File: config.mk
export PLATFORM = asap7
export DESIGN_NAME = tt_um_tdm_demux4
export DESIGN_NICKNAME = d
export VERILOG_FILES = /design/src/rtl/tt_um_tdm_demux4.sv
export SDC_FILE = /design/constraint.sdc
export NUM_CORES = 1
export LEC_CHECK = 0
export BUFFER_PORTS_ARGS = -buffer_cell BUFx2_ASAP7_75t_R
export CORE_MARGIN = 1
export CORE_UTILIZATION = 35
export CORNER = BC
export CTS_CLUSTER_DIAMETER = 25
export DETAILED_ROUTE_END_ITERATION = 6
export PLACE_DENSITY = 0.59
export SLEW_MARGIN = 10
export SYNTH_ARGS = -nofsm -noshare
export SYNTH_HDL_FRONTEND = slang
export SYNTH_SLANG_ARGS = --single-unit
File: constraint.sdc
# times in ps, capacitances in fF
create_clock -name clk -period 240 [get_ports clk]
set_clock_uncertainty 20 [all_clocks]
set_input_delay 36 -clock clk [delete_from_list [all_inputs] [get_ports clk]]
set_output_delay 36 -clock clk [all_outputs]
set_load 2 [all_outputs]
File: src/rtl/tt_um_tdm_demux4.sv
// tt_um_tdm_demux4: 4-slot TDM nibble demultiplexer.
// A 2-bit slot counter steers incoming nibbles into shadow registers. The
// fourth nibble of a frame, together with the three shadows, loads all four
// channel output registers at once. A partial frame therefore never reaches
// the outputs.
// Optional feature: define TDM_SYNC_CHECK_EN to build a sticky sync-error
// flag on uo_out[5]. The flag sets when a sync strobe arrives mid-frame.
module tt_um_tdm_demux4 (
  input  logic       clk,
  input  logic       rst_n,
  input  logic       ena,
  input  logic [7:0] ui_in,
  output logic [7:0] uo_out,
  input  logic [7:0] uio_in,
  output logic [7:0] uio_out,
  output logic [7:0] uio_oe
);

  typedef enum logic [1:0] {
    SLOT0 = 2'd0,
    SLOT1 = 2'd1,
    SLOT2 = 2'd2,
    SLOT3 = 2'd3
  } slot_e;

  slot_e       slot_q, slot_d;
  logic [3:0]  shadow0, shadow1, shadow2;
  logic [3:0]  ch [4];
  logic [7:0]  frame_cnt;
  logic        frame_done;
  logic        err;

  logic [3:0]  nib;
  logic        sync;
  logic        strobe;
  logic [2:0]  wr_sh;
  logic        complete;

  logic        unused_bits;
  assign unused_bits = &{1'b0, uio_in};

  assign nib    = ui_in[3:0];
  assign sync   = ui_in[4];
  assign strobe = ena & ui_in[5];

  // Slot state register.
  // NOTE: sequential state uses non-blocking (<=) so every flop samples pre-edge values.
  always_ff @(posedge clk or negedge rst_n) begin
    if (!rst_n) slot_q <= SLOT0;
    else        slot_q <= slot_d;
  end

  // Next slot and write enables: sync restarts at slot 0; slot 3 completes the frame.
  // NOTE: every always_comb output gets a default first, so no path infers a latch.
  always_comb begin
    slot_d   = slot_q;
    wr_sh    = 3'b000;
    complete = 1'b0;
    if (strobe) begin
      if (sync) begin
        wr_sh[0] = 1'b1;
        slot_d   = SLOT1;
      end else begin
        unique case (slot_q)
          SLOT0: begin wr_sh[0] = 1'b1; slot_d = SLOT1; end
          SLOT1: begin wr_sh[1] = 1'b1; slot_d = SLOT2; end
          SLOT2: begin wr_sh[2] = 1'b1; slot_d = SLOT3; end
          SLOT3: begin complete = 1'b1; slot_d = SLOT0; end
          default: slot_d = SLOT0;
        endcase
      end
    end
  end

  // Shadow capture for slots 0..2. Slot 3 bypasses straight into the outputs.
  always_ff @(posedge clk or negedge rst_n) begin
    if (!rst_n) begin
      shadow0 <= 4'h0;
      shadow1 <= 4'h0;
      shadow2 <= 4'h0;
    end else begin
      if (wr_sh[0]) shadow0 <= nib;
      if (wr_sh[1]) shadow1 <= nib;
      if (wr_sh[2]) shadow2 <= nib;
    end
  end

  // Channel registers load as a group on frame completion.
  // NOTE: this 4-entry register file is reset because outputs must read 0 out of reset.
  always_ff @(posedge clk or negedge rst_n) begin
    if (!rst_n) begin
      for (int i = 0; i < 4; i++) ch[i] <= 4'h0;
    end else if (complete) begin
      ch[0] <= shadow0;
      ch[1] <= shadow1;
      ch[2] <= shadow2;
      ch[3] <= nib;
    end
  end

  // Frame counter wraps naturally at 8 bits. frame_done is a one-cycle pulse.
  always_ff @(posedge clk or negedge rst_n) begin
    if (!rst_n) begin
      frame_cnt  <= 8'h00;
      frame_done <= 1'b0;
    end else begin
      frame_done <= complete;
      if (complete) frame_cnt <= frame_cnt + 8'd1;
    end
  end

`ifdef TDM_SYNC_CHECK_EN
  logic realign;
  assign realign = strobe & sync & (slot_q != SLOT0);

  // Sticky error flag: set by any mid-frame sync realignment, cleared only by reset.
  always_ff @(posedge clk or negedge rst_n) begin
    if (!rst_n)       err <= 1'b0;
    else if (realign) err <= 1'b1;
  end
`else
  assign err = 1'b0;
`endif

  logic [3:0] sel_nib;

  // Zero-latency read mux over the channel registers.
  always_comb begin
    sel_nib = 4'h0;
    unique case (ui_in[7:6])
      2'd0: sel_nib = ch[0];
      2'd1: sel_nib = ch[1];
      2'd2: sel_nib = ch[2];
      2'd3: sel_nib = ch[3];
      default: sel_nib = 4'h0;
    endcase
  end

  assign uo_out  = {slot_q, err, frame_done, sel_nib};
  assign uio_out = frame_cnt;
  assign uio_oe  = 8'hFF;

endmodule

==> results_dict.tcl, run 1 <==
set metrics [dict create \
    rsz0062_at_grt "no" \
    synthTopCellsByCount "DFFASRHQNx1, INVx1, AO21x1" \
    cp_cell_sequence "NAND2x1, OA211x2, AO21x1, BUFx2" \
    crit_type "reg2out" \
    tightest_slew_ps 140 \
    register_area_um2 14.8 \
    fillers 416 \
    ys.flop_type "DFFASRHQNx1" \
    vias 1707 \
    drt_pass1_iterations 2 \
    finalCriticalPeriod_ps 211 \
    max_stage_delay_ps 51 \
    post_drt_wl_per_cell_um 1.37 \
    diodes 0 \
    clock-root-buffer "BUFx2" \
    ys_seq_area_share_pct 53.1 \
    syn_area_um2 27.9 \
    endpoint_kind "output port" \
    power.total_w 0.000788 \
    dp_cells 303 \
    dpl-instance-area_um2 32.1 \
    hp-class "in2async" \
    cap_violations 0 \
    final_net_count 273 \
    critPathLaunch "ch[7]$_DFFE_PN0P_" \
    arrival_ps 155 \
    fmax_mhz 4740 \
    dieArea_um2 119 \
    yosysTopAreaCell "DFFASRHQNx1" \
    clock_sinks 39 \
    io_buffer_count 25 \
    synth_top_area_share_pct 53.1 \
    synth_cell_types 24 \
    cts_setup_buffers 0 \
    synthArstFlopShare_pct 100 \
    coreArea_um2 76.5 \
    worstReg2RegStart "slot_q[1]$_DFFE_PN0P_" \
    numCtsBuffers 5 \
    gp_congestion 0.539 \
    status "finished, final reports clean" \
    rows 32 \
    gr-total-overflow 0 \
    clk_latency_ps 39 \
    p_leak_nw 15.1 \
    peakVddDrop_mv 3.79 \
    ys_ff_latch 39 \
    syn_area_per_cell_um2 0.150 \
    viasPerCell 5.35 \
    io_pins 43 \
    synthTopCellsByArea "DFFASRHQNx1, AO21x1, NAND2x1" \
    post-route-period-util_pct 87.9 \
    grt_util_all_layers_pct 4.84 \
    postLayoutCellArea_um2 33.5 \
    fin_tns_setup_ps 0 \
    r2r_slack_ps 32 \
    dieHeight_um 10.9 \
    drv_slew 0 \
    stdcell_count 319 \
    clk_pin_slew_ps 27 \
    ant_nets 0 \
    max_slew_margin_pct 56.3 \
    grt_first_pass_wirelength_um 752 \
    cts_tree "done" \
    multi_input_area_um2 10.4 \
    fin_hold_ws_ps 0.00730 \
    drc 0 \
    start_util_pct 36.4 \
    drt-initial-drc-count 52 \
    critPathMaxFanout 2 \
    synth_cells 186 \
    yosys_warnings 1 \
    setup_viol_count_final 0 \
    cts_max_level 2 \
    clock_path_buffers 2 \
    routed_wl_um 436 \
    cp_data_required_time_ps 184 \
    die_w_um 10.9 \
    grt_pass1_vias 1624 \
    slowest_stage "DFFASRHQNx1" \
    area_delta_synth_final_pct 20.4 \
    cp-start-kind "register" \
    p_per_area_nw_per_um2 23500 \
    drive_above_1_share_pct 29.0 \
    grt_max_degree 40 \
    hold_viol_final 0 \
    dp_hpwl_um 318 \
    yosysMostFrequentCell "DFFASRHQNx1" \
]
## through the flow
step | setup WS, ps | utilization [%]
2_1_floorplan | 52.2 | -
3_3_place_gp | 27.7 | 42.0
3_5_place_dp | 26.2 | 42.0
4_1_cts | 27.7 | 43.8
5_1_grt | 22.7 | 43.8
6_report | 29.1 | 43.8
## worst max-delay path: cells and delay by family, from the launching register on
| family | cells | cell delay [ps] |
|---|---|---|
| simple gates | 1 | 7 |
| buf+inv | 1 | 15 |
| compound gates | 2 | 42 |
| flops | 1 | 51 |
## state kept, by name, summed over array words and instances (netlist names)
| name | flops |
|---|---|
| shadow2 | 4 |
| shadow1 | 4 |
| uio_out | 8 |
| shadow0 | 4 |
| ch | 16 |
| frame_done | 1 |
| slot_q | 2 |
## final timing paths
| path | endpoint | cells past startpoint |
|---|---|---|
| min reg2reg | shadow1[1]$_DFFE_PN0P_ | 1 |
| max in group asynchronous | ch[13]$_DFFE_PN0P_ | 2 |
| max reg2reg | ch[3]$_DFFE_PN0P_ | 4 |
| max | uo_out[3] | 4 |
| min | uio_out[3]$_DFFE_PN0P_ | 2 |
| min in group clk | shadow0[3]$_DFFE_PN0P_ | 3 |
## cell type report
type                       count  share of cell area, %
clock inverter                 1                  0.217
tap                           64                   5.56
clock buffer                   7                   2.30
multi-input combinational    103                   30.9
sequential                    39                   44.1
timing repair buffer          35                   7.69
inverter                      22                   2.96
tie                           48                   6.26
## power by group
part | internal, W | leakage (nW) | switching, W
Combinational | 0.000122 | 9.90 | 0.000103
Clock | 0.0000774 | 0.647 | 0.0000827
Sequential | 0.000339 | 4.58 | 0.0000635
Total | 0.000539 | 15.1 | 0.000249
## metal layers
| metal | wire length, µm | up-vias | global-route usage (%) |
|---|---|---|---|
| M7 | 0 | - | 0 |
| M1 | - | 667 | - |
| M5 | 21 | 0 | 2.38 |
| M4 | 33 | 21 | 1.83 |
| M3 | 191 | 81 | 8.35 |
| M6 | 0 | 0 | 0 |
| M2 | 189 | 938 | 11.5 |
## timing repair
action / in CTS / in global routing
hold buffers: 8 / 0
resized for setup: 0 / 0
endpoints found under the hold margin: 25 / 0
## cells in the final DEF, fill, tap and decap left out, drive strengths merged, types with 4 or more instances in the layout
master,netlist,final
TIEHI,1,47
NOR2,9,9
OAI21,4,4
DFFASRHQN,39,39
OR4,5,5
XNOR2,7,7
AO21,20,20
OA21,8,8
AOI21,9,9
INV,22,23
NAND2,17,17
AND2,13,13
OA211,4,4
BUF,20,42
## cell families (layout without fill, tap and decap cells)
logic type / Yosys count / count (layout) / synth area share [%]
AND/OR/NAND/NOR: 51 / 51 / 16.7
buffers and inverters: 42 / 65 / 9.37
other: 2 / 48 / 0.314
XOR/XNOR: 7 / 7 / 4.19
AO/OA/AOI/OAI: 45 / 45 / 16.3
flip-flops: 39 / 39 / 53.1
Power figures use the tool's default switching activity.
==> run 2, diff against run 1 <==
Settings changed: CELL_PAD_IN_SITES_DETAIL_PLACEMENT from default to 0, CELL_PAD_IN_SITES_GLOBAL_PLACEMENT from default to 1, PLACE_DENSITY 0.59 to 0.7.
==> run 2 against run 1 <==
Fmax grew 0.24%. Flip-flop and latch count is the same. Die area unchanged. Via count is 1.1% lower. Worst hold slack better by 4.5 ps. First-iteration DRC count decreased by 23%. Critical path type unchanged. Combinational power about the same. Register-to-register slack better by 3 ps. Routed wire length is 0.46% lower. Clock power shrank 8%. Non-clock buffer count did not move.
==> results_dict.tcl, run 2 (synthesized netlist as in run 1, its figures left out) <==
set metrics [dict create \
    status "finished, final reports clean" \
    clock_path_buffers 2 \
    grt_first_pass_wirelength_um 730 \
    ant_nets 0 \
    fin_hold_ws_ps 4.49 \
    rsz0062_at_grt "no" \
    cap_violations 0 \
    mostFrequentLayoutCell "TIEHIx1" \
    routed_wl_um 434 \
    peakVddDrop_mv 3.83 \
    endpoint_kind "output port" \
    area_delta_synth_final_pct 20.2 \
    largest_register_ffs 16 \
    hp-class "in2reg" \
    cts_tree "done" \
    drt-initial-drc-count 40 \
    cts_max_level 2 \
    dieHeight_um 10.9 \
    critPathMaxFanout 2 \
    regMostFlops "ch" \
    drc 0 \
    r2r_slack_ps 35 \
    grt_max_degree 40 \
    setup_viol_count_final 0 \
    drt_pass1_iterations 2 \
    final_net_count 273 \
    dp_hpwl_um 314 \
    clk_latency_ps 38 \
    vias 1688 \
    holdPathEnd "shadow0[3]$_DFFE_PN0P_" \
    post_drt_wl_per_cell_um 1.36 \
    clock-root-buffer "BUFx2" \
    cp-start-kind "register" \
    io_buffer_count 25 \
    post_cts_resized 0 \
    reg2reg_depth 4 \
    cp_cell_sequence "NAND2x1, OA211x2, AO21x1, BUFx2" \
    worstHoldStart "ui_in[3]" \
    clk_pin_slew_ps 26 \
    cp_data_required_time_ps 184 \
    p_per_area_nw_per_um2 23100 \
    power.total_w 0.000775 \
    hold_buffers 7 \
    max_slew_margin_pct 58.6 \
    grt_pass1_vias 1552 \
    layout_common_cells "TIEHIx1, DFFASRHQNx1, BUFx2" \
    cts_setup_buffers 0 \
    hold_depth 3 \
    rows 32 \
    start_util_pct 36.4 \
    gr-total-overflow 0 \
    hold_viol_final 0 \
    viasPerCell 5.29 \
    p_leak_nw 15.0 \
    drv_slew 0 \
    max_stage_delay_ps 51 \
    fin_tns_setup_ps 0 \
    r2r_end "ch[2]$_DFFE_PN0P_" \
    post-route-period-util_pct 87.7 \
    grt_util_all_layers_pct 4.66 \
    coreArea_um2 76.5 \
    die_w_um 10.9 \
    dieArea_um2 119 \
    arrival_ps 154 \
    io_pins 43 \
    numCtsBuffers 5 \
    drive_above_1_share_pct 29.0 \
    finalCriticalPeriod_ps 210 \
    tightest_slew_ps 132 \
    worstReg2RegStart "slot_q[1]$_DFFE_PN0P_" \
    clock_sinks 39 \
    slowest_stage "DFFASRHQNx1" \
    fmax_mhz 4750 \
    gp_congestion 0.526 \
    crit_type "reg2out" \
    diodes 0 \
    final_util_pct 43.8 \
]
-- run 2: changes by cell type in the layout (fill, tap and decap cells not counted) --
cell,previous run,this run
BUFx2,38,39
BUFx12,1,0
INVx3,2,1
BUFx8,1,2
-- run 2: power breakdown --
group | internal [W] | switching (W) | total [W]
logic | 0.000122 | 0.000103 | 0.000225
clock network | 0.0000707 | 0.0000768 | 0.000148
registers | 0.000339 | 0.0000638 | 0.000403
-- run 2: metrics by stage --
stage	cells	instance area (µm²)	worst slack (ps)
after global placement	303	32.1	27.8
final	319	33.5	29.6
after detailed placement	303	32.1	26.6
after CTS	318	33.4	28.4
after floorplan	232	29.9	52.2
after global routing	319	33.5	23.7
-- run 2: per-layer routing --
| layer | global-route usage [%] | wire length, µm |
|---|---|---|
| M2 | 11.2 | 199 |
| M3 | 7.73 | 181 |
| M4 | 1.79 | 28 |
| M5 | 2.55 | 25 |
| M6 | 0 | 0 |
| M7 | 0 | 0 |
-- run 2: final cells by class --
cell class	instances	area, µm²
fill	421	43.0
clock buffer	8	0.787
timing repair buffer	35	2.58
multi-input combinational	103	10.4
tap	64	1.87
inverter	22	0.991
tie	48	2.10
sequential	39	14.8
-- run 2: worst max path at each step --
stage                           from                      to  slack [ps]  depth (start not counted)
2_1_floorplan  slot_q[0]$_DFFE_PN0P_  uio_out[1]$_DFFE_PN0P_          52                          6
5_1_grt            ch[4]$_DFFE_PN0P_               uo_out[0]          24                          4
6_report           ch[7]$_DFFE_PN0P_               uo_out[3]          30                          4
3_5_place_dp                ui_in[5]       ch[3]$_DFFE_PN0P_          27                          6
4_1_cts            ch[7]$_DFFE_PN0P_               uo_out[3]          28                          4
3_3_place_gp                ui_in[5]       ch[2]$_DFFE_PN0P_          28                          6
-- run 2: worst max-delay path: cells and delay by family, from the launching register on --
| kind | cells | cell delay (ps) |
|---|---|---|
| flops | 1 | 51 |
| compound gates | 2 | 42 |
| simple gates | 1 | 7 |
| buf+inv | 1 | 15 |
==> run 3, diff against run 2 <==
Settings changed: CORE_UTILIZATION 35 to 44, PLACE_DENSITY 0.7 to 0.83.
==> run 3 against run 2 <==
Sequential power barely moved. Routed wire length rose by 1.2%. Final cell count fell by 2.8%. Worst hold slack got worse by 2.0 ps. Cell area fell by 1.0%. Global-route usage rose by 1.1 points. Combinational power barely moved. Clock-buffer cell count fell by 1. Worst setup slack got worse by 6.8 ps. Via count rose by 1.9%. Register-to-register slack got worse by 12 ps. Non-clock buffer count fell by 2. Critical endpoint is now ch[3]$_DFFE_PN0P_.
==> results_dict.tcl, run 3 (synthesized netlist as in run 1, its figures left out) <==
set metrics [dict create \
    diodes 0 \
    dieArea_um2 99.1 \
    layout_common_cells "TIEHIx1, DFFASRHQNx1, BUFx2" \
    grt_first_pass_wirelength_um 737 \
    setup_viol_count_final 0 \
    cts_tree "done" \
    stdcell_count 310 \
    finalCriticalPeriod_ps 217 \
    io_pins 43 \
    clock-root-buffer "BUFx2" \
    cp-start-kind "register" \
    place_ws_ps 27.0 \
    drv_slew 0 \
    largest_register_ffs 16 \
    endpoint_kind "register" \
    dieHeight_um 9.96 \
    clk_latency_ps 37 \
    post_drt_wl_per_cell_um 1.42 \
    fmax_mhz 4600 \
    clock_sinks 39 \
    drc 0 \
    area_delta_synth_final_pct 18.9 \
    mostFrequentLayoutCell "TIEHIx1" \
    gp_congestion 0.512 \
    rows 29 \
    worst_slack_ps 22.7 \
    drive_above_1_share_pct 28.2 \
    arrival_ps 223 \
    coreArea_um2 61.7 \
    fin_tns_setup_ps 0 \
    clock_path_buffers 2 \
    viasPerCell 5.55 \
    peakVddDrop_mv 4.05 \
    final_util_pct 53.7 \
    tightest_slew_ps 127 \
    regMostFlops "ch" \
    drt_pass1_iterations 2 \
    post-route-period-util_pct 90.5 \
    status "finished, final reports clean" \
    final_net_count 271 \
    dp_hpwl_um 323 \
    cp_data_required_time_ps 246 \
    dp_cells 296 \
    routed_wl_um 439 \
    critPathMaxFanout 23 \
    max_slew_margin_pct 60.2 \
    grt_max_degree 40 \
    numCtsBuffers 5 \
    post_cts_resized 0 \
    io_buffer_count 25 \
    die_w_um 9.96 \
    p_leak_nw 14.9 \
    p_per_area_nw_per_um2 23600 \
    rsz0062_at_grt "no" \
    fillers 356 \
    gr-total-overflow 0 \
    cap_violations 0 \
    grt_pass1_vias 1579 \
    hold_viol_final 0 \
    hp-class "in2reg" \
    cts_max_level 2 \
    start_util_pct 45.1 \
    clk_pin_slew_ps 24 \
    grt_util_all_layers_pct 5.74 \
    crit_type "reg2reg" \
    ant_nets 0 \
    drt-initial-drc-count 28 \
    vias 1720 \
]
-- run 3: worst max-delay path, stage by stage (launching register included) --
cell,delay [ps]
DFFASRHQNx1,61
OR4x1,50
INVx3,32
AND2x2,23
AO21x1,11
-- run 3: per-stage QoR --
stage	total power, W	hold slack (ps)	area (µm²)
floorplan	0.000588	-0.903	29.9
global placement	0.000630	17.7	31.9
detailed placement	0.000635	18.0	31.9
CTS	0.000784	1.59	33.1
global route	0.000806	1.38	33.1
finish	0.000780	2.48	33.1
-- run 3: final timing paths --
path / start / endpoint / slack [ps] / cells after the start
worst min register to register: shadow1[0]$_DFFE_PN0P_ / shadow1[0]$_DFFE_PN0P_ / 18 / 1
min in group asynchronous: rst_n / ch[15]$_DFFE_PN0P_ / 8 / 2
worst max register to register: slot_q[0]$_DFFE_PN0P_ / ch[3]$_DFFE_PN0P_ / 23 / 4
worst min-delay path: ena / slot_q[0]$_DFFE_PN0P_ / 2 / 3
max in group asynchronous: rst_n / ch[1]$_DFFE_PN0P_ / 164 / 2
worst max-delay path: slot_q[0]$_DFFE_PN0P_ / ch[3]$_DFFE_PN0P_ / 23 / 4
-- run 3: timing repair --
item / CTS / global route
setup buffers: 0 / 0
hold buffers: 7 / 0
endpoints found under the hold margin: 15 / 0
-- run 3: per-layer routing --
layer,up-vias,track usage (%),routed length [µm]
M5,0,2.37,20
M2,947,13.2,179
M3,91,10.7,204
M7,-,0,0
M1,662,-,-
M4,20,1.99,34
M6,0,0,0
-- run 3: final cells by class --
| type | instances | area (µm²) | share of cell area, % |
|---|---|---|---|
| sequential | 39 | 14.8 | 44.6 |
| multi-input combinational | 103 | 10.4 | 31.3 |
| timing repair buffer | 33 | 2.42 | 7.30 |
| tie | 48 | 2.10 | 6.34 |
| tap | 58 | 1.69 | 5.10 |
| inverter | 22 | 0.991 | 2.99 |
| clock buffer | 7 | 0.773 | 2.33 |
-- run 3: report_power, final --
group          leakage (nW)  internal, W  switching (W)
registers              4.58     0.000339      0.0000667
logic                  9.77     0.000121       0.000103
clock network         0.598    0.0000750      0.0000761
